### src/rtl/borrow_lookahead_sub16_pipe_if.sv
// Operand/result stream bundle for the pipelined 16-bit borrow-lookahead subtractor.
// SUB_SATURATE_EN adds the sat_mode sideband that travels with each operand beat.
interface borrow_lookahead_sub16_pipe_if;
  logic        in_valid;
  logic        in_ready;
  logic [15:0] X;
  logic [15:0] Y;
  logic        Bin;
  logic        out_valid;
  logic        out_ready;
  logic [15:0] D;
  logic        Bout;
  logic        V;
  logic        Z;
`ifdef SUB_SATURATE_EN
  logic        sat_mode;

  modport slave  (input  in_valid, X, Y, Bin, sat_mode, out_ready,
                  output in_ready, out_valid, D, Bout, V, Z);
  modport master (output in_valid, X, Y, Bin, sat_mode, out_ready,
                  input  in_ready, out_valid, D, Bout, V, Z);
`else
  modport slave  (input  in_valid, X, Y, Bin, out_ready,
                  output in_ready, out_valid, D, Bout, V, Z);
  modport master (output in_valid, X, Y, Bin, out_ready,
                  input  in_ready, out_valid, D, Bout, V, Z);
`endif
endinterface

### src/rtl/borrow_lookahead_sub16_pipe.sv
// Two-stage 16-bit subtractor D = X - Y - Bin built as X + ~Y + ~Bin with group lookahead.
// Stage 1 resolves the low byte, stage 2 the high byte and flags; SUB_SATURATE_EN adds unsigned floor.
module borrow_lookahead_sub16_pipe #(
  parameter int unsigned GROUP = 4
) (
  input logic                          clk,
  input logic                          rst,
  borrow_lookahead_sub16_pipe_if.slave bus
);

  localparam int unsigned NG = 8 / GROUP;

  // 8-bit adder: GROUP-wide lookahead inside groups, flat sum-of-products across groups
  function automatic logic [8:0] cla8(input logic [7:0] a, input logic [7:0] b, input logic cin);
    logic [7:0]    g;
    logic [7:0]    p;
    logic [7:0]    c;
    logic [NG-1:0] gg;
    logic [NG-1:0] gp;
    logic [NG:0]   gc;
    logic          acc;
    logic          t;
    g  = a & b;
    p  = a ^ b;
    c  = '0;
    gg = '0;
    gp = '0;
    gc = '0;
    for (int k = 0; k < int'(NG); k++) begin
      gg[k] = 1'b0;
      gp[k] = 1'b1;
      for (int j = 0; j < int'(GROUP); j++) begin
        gg[k] = g[k*GROUP+j] | (p[k*GROUP+j] & gg[k]);
        gp[k] = gp[k] & p[k*GROUP+j];
      end
    end
    gc[0] = cin;
    for (int k = 0; k < int'(NG); k++) begin
      acc = cin;
      for (int m = 0; m <= k; m++) acc = acc & gp[m];
      for (int j = 0; j <= k; j++) begin
        t = gg[j];
        for (int m = j + 1; m <= k; m++) t = t & gp[m];
        acc = acc | t;
      end
      gc[k+1] = acc;
    end
    for (int k = 0; k < int'(NG); k++) begin
      for (int j = 0; j < int'(GROUP); j++) begin
        acc = gc[k];
        for (int m = 0; m < j; m++) acc = acc & p[k*GROUP+m];
        for (int i = 0; i < j; i++) begin
          t = g[k*GROUP+i];
          for (int m = i + 1; m < j; m++) t = t & p[k*GROUP+m];
          acc = acc | t;
        end
        c[k*GROUP+j] = acc;
      end
    end
    return {gc[NG], p ^ c};
  endfunction

  logic        r_s1_valid;
  logic [7:0]  r_s1_d_lo;
  logic        r_s1_b8;
  logic [7:0]  r_s1_xh;
  logic [7:0]  r_s1_yh;
  logic        r_s1_sat;

  logic        r_out_valid;
  logic [15:0] r_d;
  logic        r_bout;
  logic        r_v;
  logic        r_z;

  logic        w_adv2;
  logic        w_in_ready;
  logic        w_sat_in;
  logic [8:0]  w_lo;
  logic [8:0]  w_hi;
  logic [15:0] w_d_raw;
  logic [15:0] w_d;
  logic        w_bout;
  logic        w_v;

  assign w_adv2     = !r_out_valid || bus.out_ready;
  assign w_in_ready = !r_s1_valid || w_adv2;

`ifdef SUB_SATURATE_EN
  assign w_sat_in = bus.sat_mode;
`else
  assign w_sat_in = 1'b0;
`endif

  // Stage 1 low byte; carry-in is the inverted borrow-in
  assign w_lo = cla8(bus.X[7:0], ~bus.Y[7:0], ~bus.Bin);

  // Stage 2 high byte continues from the registered borrow out of bit 7
  assign w_hi    = cla8(r_s1_xh, ~r_s1_yh, ~r_s1_b8);
  assign w_d_raw = {w_hi[7:0], r_s1_d_lo};
  assign w_bout  = ~w_hi[8];
  assign w_v     = (r_s1_xh[7] != r_s1_yh[7]) && (w_d_raw[15] != r_s1_xh[7]);
  assign w_d     = (r_s1_sat && w_bout) ? 16'h0000 : w_d_raw;

  always_ff @(posedge clk or posedge rst) begin
    if (rst) begin
      r_s1_valid <= 1'b0;
      r_s1_d_lo  <= '0;
      r_s1_b8    <= 1'b0;
      r_s1_xh    <= '0;
      r_s1_yh    <= '0;
      r_s1_sat   <= 1'b0;
    end else if (w_in_ready) begin
      r_s1_valid <= bus.in_valid;
      r_s1_d_lo  <= w_lo[7:0];
      r_s1_b8    <= ~w_lo[8];
      r_s1_xh    <= bus.X[15:8];
      r_s1_yh    <= bus.Y[15:8];
      r_s1_sat   <= w_sat_in;
    end
  end

  always_ff @(posedge clk or posedge rst) begin
    if (rst) begin
      r_out_valid <= 1'b0;
      r_d         <= '0;
      r_bout      <= 1'b0;
      r_v         <= 1'b0;
      r_z         <= 1'b0;
    end else if (w_adv2) begin
      r_out_valid <= r_s1_valid;
      r_d         <= w_d;
      r_bout      <= w_bout;
      r_v         <= w_v;
      r_z         <= ~|w_d;
    end
  end

  assign bus.in_ready  = w_in_ready;
  assign bus.out_valid = r_out_valid;
  assign bus.D         = r_d;
  assign bus.Bout      = r_bout;
  assign bus.V         = r_v;
  assign bus.Z         = r_z;

endmodule
### src/flat_wrapper.sv
// flat-port wrapper written by rule: the top's interface ports become plain ports
module borrow_lookahead_sub16_pipe_flat 
#(
  parameter int unsigned GROUP = 4
)
  (clk, rst, bus_in_valid, bus_X, bus_Y, bus_Bin, bus_out_ready, bus_in_ready, bus_out_valid, bus_D, bus_Bout, bus_V, bus_Z);
  borrow_lookahead_sub16_pipe_if bus_i ();
  input logic clk;
  input logic rst;
  input wire logic [$bits(bus_i.in_valid)-1:0] bus_in_valid;
  input wire logic [$bits(bus_i.X)-1:0] bus_X;
  input wire logic [$bits(bus_i.Y)-1:0] bus_Y;
  input wire logic [$bits(bus_i.Bin)-1:0] bus_Bin;
  input wire logic [$bits(bus_i.out_ready)-1:0] bus_out_ready;
  output wire logic [$bits(bus_i.in_ready)-1:0] bus_in_ready;
  output wire logic [$bits(bus_i.out_valid)-1:0] bus_out_valid;
  output wire logic [$bits(bus_i.D)-1:0] bus_D;
  output wire logic [$bits(bus_i.Bout)-1:0] bus_Bout;
  output wire logic [$bits(bus_i.V)-1:0] bus_V;
  output wire logic [$bits(bus_i.Z)-1:0] bus_Z;
  assign bus_i.in_valid = bus_in_valid;
  assign bus_i.X = bus_X;
  assign bus_i.Y = bus_Y;
  assign bus_i.Bin = bus_Bin;
  assign bus_i.out_ready = bus_out_ready;
  assign bus_in_ready = bus_i.in_ready;
  assign bus_out_valid = bus_i.out_valid;
  assign bus_D = bus_i.D;
  assign bus_Bout = bus_i.Bout;
  assign bus_V = bus_i.V;
  assign bus_Z = bus_i.Z;
  borrow_lookahead_sub16_pipe #(.GROUP(GROUP)) u_core (.clk(clk), .rst(rst), .bus(bus_i));
endmodule
### config.mk
export PLATFORM = ihp-sg13g2
export DESIGN_NAME = borrow_lookahead_sub16_pipe_flat
export DESIGN_NICKNAME = d
export VERILOG_FILES = /design/src/rtl/borrow_lookahead_sub16_pipe_if.sv /design/src/rtl/borrow_lookahead_sub16_pipe.sv /design/src/flat_wrapper.sv
export SDC_FILE = /design/constraint.sdc
export NUM_CORES = 1
export LEC_CHECK = 0
export BUFFER_PORTS_ARGS = -buffer_cell sg13g2_buf_2
export CAP_MARGIN = 10
export CORE_MARGIN = 30
export CORE_UTILIZATION = 45
export CTS_CLUSTER_DIAMETER = 200
export DETAILED_ROUTE_END_ITERATION = 6
export PLACE_DENSITY = 0.68
export SLEW_MARGIN = 10
export SYNTH_ARGS = -nofsm -noshare
export SYNTH_HDL_FRONTEND = slang
export SYNTH_SLANG_ARGS = --single-unit
### constraint.sdc
create_clock -name clk -period 2.63 [get_ports clk]
set_input_delay 0.263 -clock clk [delete_from_list [all_inputs] [get_ports clk]]
set_output_delay 0.263 -clock clk [all_outputs]
set_load 0.005 [all_outputs]
### ihp-sg13g2_excerpts/config.mk
# From ihp-sg13g2/config.mk (excerpt)
# A value set with ?= is a default, which the design's own settings replace.
export DONT_USE_CELLS += \
sg13g2_lgcp_1 \
sg13g2_sighold \
sg13g2_slgcp_1 \
sg13g2_dfrbp_2
export IO_PLACER_V ?= Metal2
export IO_PLACER_H ?= Metal3
export CORE_MARGIN ?= 17.5
export PLACE_DENSITY ?= 0.65
export MIN_ROUTING_LAYER    ?= Metal2
export MAX_ROUTING_LAYER    ?= Metal5
### ihp-sg13g2_excerpts/tech.lef
# From ihp-sg13g2/lef/sg13g2_tech.lef (excerpt)
LAYER Metal2
  TYPE ROUTING ;
  DIRECTION VERTICAL ;
  PITCH 0.48 ;
  WIDTH 0.20 ;
END Metal2
LAYER Metal3
  TYPE ROUTING ;
  DIRECTION HORIZONTAL ;
  PITCH 0.42 ;
  WIDTH 0.20 ;
END Metal3
LAYER Metal4
  TYPE ROUTING ;
  DIRECTION VERTICAL ;
  PITCH 0.48 ;
  WIDTH 0.20 ;
END Metal4
LAYER Metal5
  TYPE ROUTING ;
  DIRECTION HORIZONTAL ;
  PITCH 0.42 ;
  WIDTH 0.20 ;
END Metal5
# From ihp-sg13g2/lef/sg13g2_stdcell.lef (excerpt)
SITE CoreSite
  CLASS CORE ;
  SIZE 0.48 BY 3.78 ;
END CoreSite
### ihp-sg13g2_excerpts/setRC.tcl
# From ihp-sg13g2/setRC.tcl (excerpt)
# Resistance in kohm and capacitance in pF, per um of wire. Final timing uses extracted values instead.
set_layer_rc -layer Metal2 -resistance 2.53519E-03 -capacitance 1.69121E-04
set_layer_rc -layer Metal3 -resistance 1.54329E-03 -capacitance 1.82832E-04
set_layer_rc -layer Metal4 -resistance 6.31424E-04 -capacitance 1.66454E-04
set_layer_rc -layer Metal5 -resistance 6.84051E-04 -capacitance 8.57431E-05
set_wire_rc -signal -resistance 2.07259E-03 -capacitance 1.73072E-04
set_wire_rc -clock -resistance 2.48603E-03 -capacitance 1.44812E-04
### ihp-sg13g2_excerpts/cells.lib
/* Excerpt of the cell library that the flow read, with its values unchanged. Cells: for some kinds
   of gate, the type with the most total area after synthesis of run 1. It also covers part of the
   worst setup path after layout of run 1. Delay tables are given for some arcs of that path. Of an
   arc's conditions, only those that set its delay on the path are kept. Further tables are
   examples, with their first few index points only. Other cells, attributes and tables are omitted.
   */
/* ihp-sg13g2/lib/sg13g2_stdcell_typ_1p20V_25C.lib */
library (sg13g2_stdcell_typ_1p20V_25C) {
  delay_model : table_lookup;
  capacitive_load_unit (1,pf);
  leakage_power_unit : "1pW";
  time_unit : "1ns";
  voltage_unit : "1V";
  nom_temperature : 25;
  nom_voltage : 1.2;
  operating_conditions (sg13g2_stdcell_typ_1p20V_25C) {
    process : 1;
    temperature : 25;
    voltage : 1.2;
  }
  power_lut_template (POWER_7x7ds1) {
    variable_1 : input_transition_time;
    variable_2 : total_output_net_capacitance;
  }
  lu_table_template (TIMING_DELAY_7x7ds1) {
    variable_1 : input_net_transition;
    variable_2 : total_output_net_capacitance;
  }
  power_lut_template (passive_POWER_7x1ds1) {
    variable_1 : input_transition_time;
  }
  cell (sg13g2_a221oi_1) {
    area : 14.5152;
    pin (Y) {
      direction : "output";
      function : "!((A1*A2)+(B1*B2)+C1)";
      timing () {
        related_pin : "B1";
        timing_sense : negative_unate;
        timing_type : combinational;
        when : "(A1 * !A2 * B2 * !C1)";
        cell_rise (TIMING_DELAY_7x7ds1) {
          index_1 ("0.0186, 0.0966, 0.174, 0.3294, 0.6408, 1.263, 2.5074");
          index_2 ("0.001, 0.0234, 0.039, 0.0648, 0.108, 0.18, 0.3");
          values ( \
            "0.0954356, 0.296232, 0.433787, 0.660945, 1.04095, 1.67418, 2.72955", \
            "0.122105, 0.32595, 0.464102, 0.691878, 1.0722, 1.70558, 2.76193", \
            "0.141586, 0.351917, 0.490416, 0.718543, 1.0994, 1.73289, 2.78956", \
            "0.169938, 0.40228, 0.54362, 0.772564, 1.15366, 1.78748, 2.84372", \
            "0.207464, 0.48954, 0.64349, 0.881386, 1.26593, 1.90095, 2.95675", \
            "0.254606, 0.618826, 0.801697, 1.06937, 1.4767, 2.12261, 3.17955", \
            "0.323366, 0.80188, 1.03714, 1.36095, 1.83484, 2.5348, 3.6255" \
          );
        }
      }
    }
    pin (A1) {
      direction : "input";
      capacitance : 0.00296655;
    }
    pin (A2) {
      direction : "input";
      capacitance : 0.00300247;
    }
    pin (B1) {
      direction : "input";
      capacitance : 0.00292453;
    }
    pin (B2) {
      direction : "input";
      capacitance : 0.00302059;
    }
    pin (C1) {
      direction : "input";
      capacitance : 0.0028559;
    }
  }
  cell (sg13g2_dfrbpq_1) {
    area : 48.9888;
    cell_leakage_power : 510.516;
    pin (Q) {
      direction : "output";
      function : "IQ";
      timing () {
        related_pin : "CLK";
        timing_sense : non_unate;
        timing_type : rising_edge;
        cell_rise (TIMING_DELAY_7x7ds1) {
          index_1 ("0.0186, 0.0966, 0.174, 0.3294, 0.6408, 1.263, 2.5074");
          index_2 ("0.001, 0.0234, 0.039, 0.0648, 0.108, 0.18, 0.3");
          values ( \
            "0.156312, 0.221556, 0.264872, 0.336742, 0.456284, 0.655461, 0.98727", \
            "0.193883, 0.259702, 0.303134, 0.374646, 0.494267, 0.693571, 1.02603", \
            "0.219552, 0.28525, 0.328671, 0.400172, 0.519756, 0.718981, 1.05283", \
            "0.258003, 0.323679, 0.367198, 0.438686, 0.558207, 0.75734, 1.0894", \
            "0.313349, 0.378983, 0.422406, 0.494019, 0.613563, 0.812697, 1.14462", \
            "0.389671, 0.455303, 0.498808, 0.570266, 0.689911, 0.889149, 1.22102", \
            "0.492522, 0.55849, 0.601935, 0.673454, 0.793027, 0.992345, 1.32417" \
          );
        }
      }
    }
    pin (CLK) {
      direction : "input";
      capacitance : 0.00276968;
      internal_power () {
        rise_power (passive_POWER_7x1ds1) {
          index_1 ("0.0186, 0.0966");
          values ( \
            "0.0110468, 0.0106605" \
          );
        }
      }
    }
    pin (D) {
      direction : "input";
      capacitance : 0.00141962;
    }
    pin (RESET_B) {
      direction : "input";
      capacitance : 0.00508666;
    }
    ff (IQ,IQN) {
      clear : "RESET_B'";
      clocked_on : "CLK";
      next_state : "D";
    }
  }
  cell (sg13g2_mux2_1) {
    area : 18.144;
    cell_leakage_power : 246.339;
    pin (X) {
      direction : "output";
      function : "(!S*A0)+(S*A1)";
      internal_power () {
        related_pin : "S";
        rise_power (POWER_7x7ds1) {
          index_1 ("0.0186, 0.0966");
          index_2 ("0.001, 0.0234, 0.039");
          values ( \
            "0.00907677, 0.00945737, 0.00948487", \
            "0.00898543, 0.00934673, 0.00940513" \
          );
        }
      }
    }
    pin (A0) {
      direction : "input";
      capacitance : 0.00278055;
    }
    pin (A1) {
      direction : "input";
      capacitance : 0.00288461;
    }
    pin (S) {
      direction : "input";
      capacitance : 0.00505031;
    }
  }
  cell (sg13g2_o21ai_1) {
    area : 9.072;
    cell_leakage_power : 126.64;
    pin (Y) {
      direction : "output";
      function : "!((A1+A2)*B1)";
    }
    pin (A1) {
      direction : "input";
      capacitance : 0.00337155;
    }
    pin (A2) {
      direction : "input";
      capacitance : 0.0033406;
    }
    pin (B1) {
      direction : "input";
      capacitance : 0.00320963;
    }
  }
  cell (sg13g2_or2_1) {
    area : 9.072;
    pin (X) {
      direction : "output";
      function : "(A+B)";
      timing () {
        related_pin : "A";
        timing_sense : positive_unate;
        timing_type : combinational;
        cell_rise (TIMING_DELAY_7x7ds1) {
          index_1 ("0.0186, 0.0966, 0.174, 0.3294, 0.6408, 1.263, 2.5074");
          index_2 ("0.001, 0.0234, 0.039, 0.0648, 0.108, 0.18, 0.3");
          values ( \
            "0.0563667, 0.122341, 0.165774, 0.237463, 0.357008, 0.555979, 0.887581", \
            "0.0935304, 0.160028, 0.203514, 0.275138, 0.394738, 0.594669, 0.925671", \
            "0.117497, 0.184864, 0.228309, 0.299867, 0.419418, 0.618627, 0.95038", \
            "0.152188, 0.221451, 0.264793, 0.336617, 0.45612, 0.655116, 0.987167", \
            "0.198737, 0.275622, 0.318411, 0.389313, 0.508599, 0.707384, 1.03908", \
            "0.261431, 0.350174, 0.393657, 0.464476, 0.583084, 0.781821, 1.1128", \
            "0.339497, 0.449747, 0.495955, 0.566761, 0.686559, 0.884863, 1.21571" \
          );
        }
      }
    }
    pin (A) {
      direction : "input";
      capacitance : 0.00246875;
    }
    pin (B) {
      direction : "input";
      capacitance : 0.00229712;
    }
  }
  cell (sg13g2_xnor2_1) {
    area : 14.5152;
    cell_leakage_power : 194.767;
    pin (Y) {
      direction : "output";
      function : "!(A^B)";
    }
    pin (A) {
      direction : "input";
      capacitance : 0.00562179;
    }
    pin (B) {
      direction : "input";
      capacitance : 0.00508831;
    }
  }
}
Use of the excerpt's cells after synthesis of run 1.
Cells by type: dfrbpq_1 (number 46, area 2253.5 sq um); mux2_1 (number 21, area 381.0 sq um); o21ai_1 (number 29, area 263.1 sq um); xnor2_1 (number 16, area 232.2 sq um); a221oi_1 (number 8, area 116.1 sq um); or2_1 (number 4, area 36.3 sq um); types not in the excerpt (21) (number 166, area 1451.5 sq um); all cells (number 290, area 4733.7 sq um).

Cell delays on the worst setup path of the routed design of run 1. Loads are pin plus wire capacitance. Wire resistance can move a delay away from a plain table lookup.

Kind: flip-flop to flip-flop. Clock arrival at the launching flip-flop: 0.2304 ns.

Arc by arc: dfrbpq_1 (timing arc CLK->Q, edge in and out rise->rise, wire delay to the input 0.0000 ns, slew at the input 0.0428 ns, fanout 6, load capacitance 0.0254 pF, cell delay 0.2389 ns, arrival at the output 0.4693 ns); or2_1 (timing arc A->X, edge in and out rise->rise, wire delay to the input 0.0002 ns, slew at the input 0.1090 ns, fanout 1, load capacitance 0.0035 pF, cell delay 0.1047 ns, arrival at the output 0.5743 ns); nand4_1 (timing arc D->Y, edge in and out rise->fall, wire delay to the input 0.0000 ns, slew at the input 0.0275 ns, fanout 5, load capacitance 0.0197 pF, cell delay 0.2349 ns, arrival at the output 0.8092 ns); a221oi_1 (timing arc B1->Y, edge in and out fall->rise, wire delay to the input 0.0002 ns, slew at the input 0.2434 ns, fanout 5, load capacitance 0.0194 pF, cell delay 0.3352 ns, arrival at the output 1.1446 ns); a221oi_1 (timing arc A2->Y, edge in and out rise->fall, wire delay to the input 0.0002 ns, slew at the input 0.3004 ns, fanout 1, load capacitance 0.0038 pF, cell delay 0.1576 ns, arrival at the output 1.3025 ns); or4_1 (timing arc A->X, edge in and out fall->fall, wire delay to the input 0.0000 ns, slew at the input 0.1252 ns, fanout 2, load capacitance 0.0120 pF, cell delay 0.2623 ns, arrival at the output 1.5648 ns); nor3_2 (timing arc A->Y, edge in and out fall->rise, wire delay to the input 0.0001 ns, slew at the input 0.0700 ns, fanout 1, load capacitance 0.0038 pF, cell delay 0.0987 ns, arrival at the output 1.6636 ns); a21o_1 (timing arc A2->X, edge in and out rise->rise, wire delay to the input 0.0000 ns, slew at the input 0.0670 ns, fanout 1, load capacitance 0.0030 pF, cell delay 0.1116 ns, arrival at the output 1.7752 ns).

Arrival: 1.7753 ns. Data required time: 2.7456 ns. Path slack: 0.9704 ns.

==> flow_summary.ini, run 1 <==
[status]
status = completed

[setup_path]
cp_max_fo = 6
reg2reg_to = u_core.bus.Z
critical_path.slowest_cell = a221oi_1
cp-end-kind = register
r2r_setup_slack_ns = 0.97
start_kind = register
worstPathBufferInverterCount = 0
crit_path_frequent_cell = a221oi_1
crit_chain = or2_1, nand4_1, a221oi_1, a221oi_1, or4_1, nor3_2, a21o_1
rr_worst_depth = 7
r2r_start = u_core.r_s1_b8
crit_family = simple AND/OR/NAND/NOR gates
worstSetupPathType = reg -> reg
crit_required_ns = 2.75
slowest_delay_ns = 0.34
cp_data_arrival_time_ns = 1.78

[place]
place_congestion = 0.5034
place_hpwl_microns = 7343
placed_area_sq_um = 5309
numPortBuffers = 57

[sta]
rsz0062_at_grt = false
relSlewSlack = 0.8706
setup_viol = 0
drv_fanout = 0
fin_crit_ns = 1.660
fmax_ghz = 0.6025
fin_crit_sh = 0.6310
finalSetupTns_ns = 0
skew_ns = 0.005595
worstMarginPinSlew_ns = 0.3245
finalHoldViolations = 0
slew_viol_final = 0

[floorplanning]
initial_core_util = 0.4537
die_w_microns = 162.6
core_sq_um = 10430
rows = 27
nWellTaps = 0
io_pins = 58
die_y_microns = 162.6
dieArea_sq_um = 26430

[power_and_ir_drop]
clockPowerShare = 0.152
vdd_ir_drop_max_mv = 2.721
p_comb_frac = 0.205
leakage_nw = 336.6
powerDensity_nw_per_um2 = 332.7
switchingPower_mw = 0.3867
netSwitchingFraction = 0.2133
p_int_mw = 1.426
power_frac_seq = 0.642
p_total_mw = 1.813

[synth]
synth_ff_type = dfrbpq_1
syn-num-nets = 327
ys_ff_latch = 46
yosys_warnings = 1
syn_area_per_cell_sq_um = 16.32
synthTopCellsByCount = dfrbpq_1, nand2_1, o21ai_1
synth_top_area_share = 0.4760
synth_seq_area_share = 0.4760
ys_types = 27
synthesis.area_sq_um = 4734
synth_area_leaders = dfrbpq_1, mux2_1, o21ai_1, xnor2_1, nand2_1
syn_inst = 290
yosysMostFrequentCell = dfrbpq_1
yosys.area.top_type = dfrbpq_1

[clock_tree]
cts_tree = built
path_clk_slew_ns = 0.04
cts-buffers-inserted = 9
clock_latency_ns = 0.23
clock-sinks = 46
cts_repair_resize_count = 0
cts_setup_buffers = 0
cts_root_buf = buf_4
hold_buffers = 0
clk_path_buf_depth = 2
cts_max_level = 3

[global_route]
grt_pass1_vias = 2247
antenna_found_initial = 0
grt_overflow = 0
grt_pass1_wl_microns = 13720
grt_max_degree = 9
gr-usage-all-layers = 0.04677

[finish]
fillers = 616
diodes = 0
final_net_count = 403
area_growth_pct = 15.14
final_cell_area_sq_um = 5450
utilization = 0.5223
drive_above_1_share = 0.1858

[worst_hold_path]
min_path_type = in -> reg
min-delay-start = bus_X[13]
hold-path-cell-count = 3
min_to = u_core.r_s1_xh[5]

[run]
cap_violations = 0

[detailed_routing]
wl_per_cell_microns = 24.11
ant_nets = 0
dr.pass1.iters = 4
drt-total-wl_microns = 8825
dr_total_vias = 2161
routed_via_density = 5.904
drc = 0
drt_iter0_drc = 80
==> per-layer routing <==
layer   routed length (microns)  up-vias  track usage
Metal1                        -     1186            -
Metal2                     4826      957       0.1201
Metal3                     3912       18      0.07229
Metal4                       86        0            0
Metal5                        0        -            0
==> placed cells by master, fill, tap and decap left out, types with 2 or more instances in the layout <==
cell,Yosys,final
or2_1,4,4
nor2b_1,10,10
nand2_1,31,31
mux2_1,21,21
nand2b_1,19,19
xor2_1,6,6
nor2_1,17,17
buf_4,0,9
nor4_1,2,2
nand3_1,5,5
a221oi_1,8,8
nor3_1,4,4
o21ai_1,29,29
and2_1,6,6
a21o_1,4,4
inv_1,17,19
a21oi_1,23,23
and3_1,4,4
buf_1,7,15
and4_1,2,2
buf_2,0,57
nand4_1,4,4
dfrbpq_1,46,46
xnor2_1,16,16
==> through the flow <==
| step | std cells | worst slack, ns | hold slack [ns] |
|---|---|---|---|
| finish | 366 | 0.9704 | 0.1895 |
| detailed placement | 355 | 0.9530 | 0.2750 |
| floorplan | 290 | 1.176 | 0.2619 |
| global route | 366 | 0.8135 | 0.1624 |
| global placement | 355 | 1.014 | 0.2709 |
| CTS | 366 | 0.9705 | 0.1793 |
==> worst reg2reg max path, stage by stage (launching register included) <==
cell	delay, ns
dfrbpq_1	0.24
or2_1	0.10
nand4_1	0.23
a221oi_1	0.34
a221oi_1	0.16
or4_1	0.26
nor3_2	0.10
a21o_1	0.11
==> cell families (layout without fill, tap and decap cells) <==
| family | count (synthesis) | count (layout) | synth area share |
|---|---|---|---|
| compound gates | 65 | 65 | 0.1372 |
| mux | 21 | 21 | 0.08049 |
| xor+xnor | 22 | 22 | 0.06746 |
| simple gates | 112 | 112 | 0.2085 |
| flops | 46 | 46 | 0.4760 |
| buf+inv | 24 | 100 | 0.03028 |
==> registers in the layout, indices dropped and copies added, names as in the netlist <==
signal,count
u_core.bus.V,1
u_core.r_s1_valid,1
u_core.bus.D,16
u_core.r_s1_yh,8
u_core.bus.out_valid,1
u_core.r_s1_b8,1
u_core.bus.Bout,1
u_core.r_s1_xh,8
u_core.r_s1_d_lo,8
u_core.bus.Z,1
==> power by group through the flow <==
stage	Combinational, mW	Clock (mW)	Sequential, mW
2_1_floorplan	0.236	0	1.16
3_3_place_gp	0.374	0	1.17
3_5_place_dp	0.380	0	1.18
4_1_cts	0.381	0.284	1.17
5_1_grt	0.420	0.309	1.18
6_report	0.372	0.276	1.16
==> worst max path at each step <==
stage / end / start / slack [ns] / depth (start not counted)
2_1_floorplan: u_core.bus.Z / u_core.r_s1_b8 / 1.18 / 7
3_3_place_gp: u_core.r_s1_xh[7] / bus_out_ready / 1.01 / 8
3_5_place_dp: u_core.r_s1_xh[7] / bus_out_ready / 0.95 / 8
4_1_cts: u_core.bus.Z / u_core.r_s1_b8 / 0.97 / 7
5_1_grt: u_core.bus.Z / u_core.r_s1_yh[1] / 0.81 / 7
6_report: u_core.bus.Z / u_core.r_s1_b8 / 0.97 / 7
==> area by class of cell <==
class / instances / area, sq um / share of cell area
clock buffer: 9 / 130.6 / 0.02397
multi-input combinational: 220 / 2337 / 0.4288
timing repair buffer: 72 / 626.0 / 0.1148
clock inverter: 2 / 10.89 / 0.001997
inverter: 17 / 92.53 / 0.01698
sequential: 46 / 2253 / 0.4134
(Power assumes the default switching activity.)
==> inputs of run 2 (changes only) <==
Settings changed: ABC_AREA from default to 1, PLACE_DENSITY 0.68 to 0.72.
Clock period 2.63 ns to 1.4 ns, I/O delays scaled along.
==> flow_summary.ini, run 2 <==
[synth]
synthesis.area_sq_um = 4353
syn_area_per_cell_sq_um = 15.94
synth_seq_area_share = 0.5177
synth_area_leaders = dfrbpq_1, nor2_1, mux2_1, nand2_1, a21oi_1
synth_ff_type = dfrbpq_1
ys_types = 24
syn-num-nets = 310
synth_top_area_share = 0.5177
yosys.area.top_type = dfrbpq_1
ys_ff_latch = 46
yosys_warnings = 1
syn_inst = 273
synthTopCellsByCount = dfrbpq_1, nor2_1, inv_1
yosysMostFrequentCell = dfrbpq_1

[detailed_routing]
wl_metal2_microns = 4398
drt-total-wl_microns = 7883
wl_metal3_microns = 3392
drt_iter0_drc = 38
drc = 0
dr.pass1.iters = 4
dr_total_vias = 1826
ant_nets = 0
dr_wl_metal4_microns = 92
routed_via_density = 5.144
wl_per_cell_microns = 22.21

[power_and_ir_drop]
vdd_ir_drop_max_mv = 3.149
powerDensity_nw_per_um2 = 649.4
p_total_mw = 3.331
leakage_nw = 283.3

[sta]
worstMarginPinSlew_ns = 0.2172
finalSetupTns_ns = 0
finalHoldViolations = 0
relSlewSlack = 0.9134
fmax_ghz = 0.7550
skew_ns = 0.006722
drv_fanout = 0
rsz0062_at_grt = true
slew_viol_final = 0
fin_crit_ns = 1.324
setup_viol = 0
fin_crit_sh = 0.9461

[finish]
fillers = 530
diodes = 0
largest_reg_flops = 16
final_common_cell = buf_2
seq_area_sq_um = 2257
final_cell_mix = buf_2, dfrbpq_1, nor2_1
area_growth_pct = 17.84
final_cell_area_sq_um = 5129
multiInputGateArea_sq_um = 1840
final_net_count = 392
drive_above_1_share = 0.2732

[place]
place_hpwl_microns = 6595
place_congestion = 0.5065
placed_area_sq_um = 4950
numPortBuffers = 57

[setup_path]
critical_path.slowest_cell = dfrbpq_2
worstPathBufferInverterCount = 1
slowest_delay_ns = 0.20
cp-end-kind = register
r2r_setup_slack_ns = 0.08
start_kind = register
cp_max_fo = 3
cp_data_arrival_time_ns = 1.44
crit_required_ns = 1.51
crit_chain = inv_4, nor2_2, o21ai_1, nand2_1, nand2_2, nand2_2, nand2_2, nand2_2, nand2_2, nand3_1, nand2_2, nand2_2, nand2_2, nand2_2, nand2_2, nand2_2, nand2_1
worstSetupPathType = reg -> reg
crit_path_frequent_cell = nand2_2
crit_family = simple AND/OR/NAND/NOR gates

[run]
cap_violations = 0

[global_route]
grt_overflow = 0
grt_max_degree = 9
grt_pass1_wl_microns = 12050
grt_pass1_vias = 1958
antenna_found_initial = 0
gr-usage-all-layers = 0.04497

[floorplanning]
die_w_microns = 158.4
initial_core_util = 0.4704
die_y_microns = 158.4
core_sq_um = 9253
rows = 25
io_pins = 58
dieArea_sq_um = 25070
nWellTaps = 0

[clock_tree]
cts_max_level = 3
clock_latency_ns = 0.23
cts-buffers-inserted = 9
cts_root_buf = buf_4
clk_path_buf_depth = 2
path_clk_slew_ns = 0.05
cts_tree = built
clock-sinks = 46

[status]
status = completed

[worst_hold_path]
min_path_type = in -> reg
==> run 2: cell count changes after synthesis, sizes merged, moves of 5 or more <==
cell / delta
a221oi: -8
nand2: +14
nor2: +24
nor2b: -7
mux2: -6
and2: -5
nand3: +6
inv: +20
o21ai: -18
nand2b: -15
==> run 2: cell families after synthesis <==
logic type             count (synthesis)  share of synthesized area
buffers and inverters                 44                    0.06419
AO/OA/AOI/OAI                         35                    0.07336
XOR/XNOR                              19                    0.06336
flip-flops                            46                     0.5177
AND/OR/NAND/NOR                      114                     0.2188
multiplexers                          15                    0.06253
==> run 2: metal layers <==
layer	vias up	share of wire	GRT usage
Metal2	751	0.56	0.1113
Metal1	1063	-	-
Metal5	-	0	0
Metal3	12	0.43	0.07168
Metal4	0	0.012	0.001482
==> run 2: worst paths after layout <==
path,end,cells past startpoint,from
max,u_core.bus.Z,17,u_core.r_s1_yh[0]
min,u_core.r_s1_valid,2,bus_in_valid
max reg2reg,u_core.bus.Z,17,u_core.r_s1_yh[0]
min reg2reg,u_core.bus.D[1],2,u_core.bus.D[1]
max in group asynchronous,u_core.r_s1_xh[2],4,rst
min in group asynchronous,u_core.r_s1_d_lo[7],2,rst
==> run 2: final cells by class <==
| class | instances | share of cell area |
|---|---|---|
| Sequential cell | 46 | 0.4400 |
| Clock buffer | 9 | 0.02547 |
| Multi-Input combinational cell | 183 | 0.3587 |
| Timing Repair Buffer | 78 | 0.1319 |
| Clock inverter | 2 | 0.002122 |
| Inverter | 37 | 0.04174 |
==> run 2: repair_timing <==
action,in CTS,in global routing
gates resized for setup,0,6
setup buffers,0,2
hold buffers,0,0
setup endpoints to repair,0,4
==> run 2: through the flow <==
step / instances / setup slack (ns) / utilization / hold slack, ns
floorplan: 273 / 0.2408 / - / 0.2368
global placement: 342 / 0.09213 / 0.5349 / 0.2789
detailed placement: 342 / 0.05570 / 0.5349 / 0.2819
CTS: 353 / 0.05246 / 0.5502 / 0.06113
global route: 355 / -0.03785 / 0.5543 / 0.05522
finish: 355 / 0.07553 / 0.5543 / 0.07338
==> run 2: power by group <==
part / switching (mW) / internal (mW)
registers: 0.0899 / 2.08
logic: 0.325 / 0.321
clock network: 0.279 / 0.240
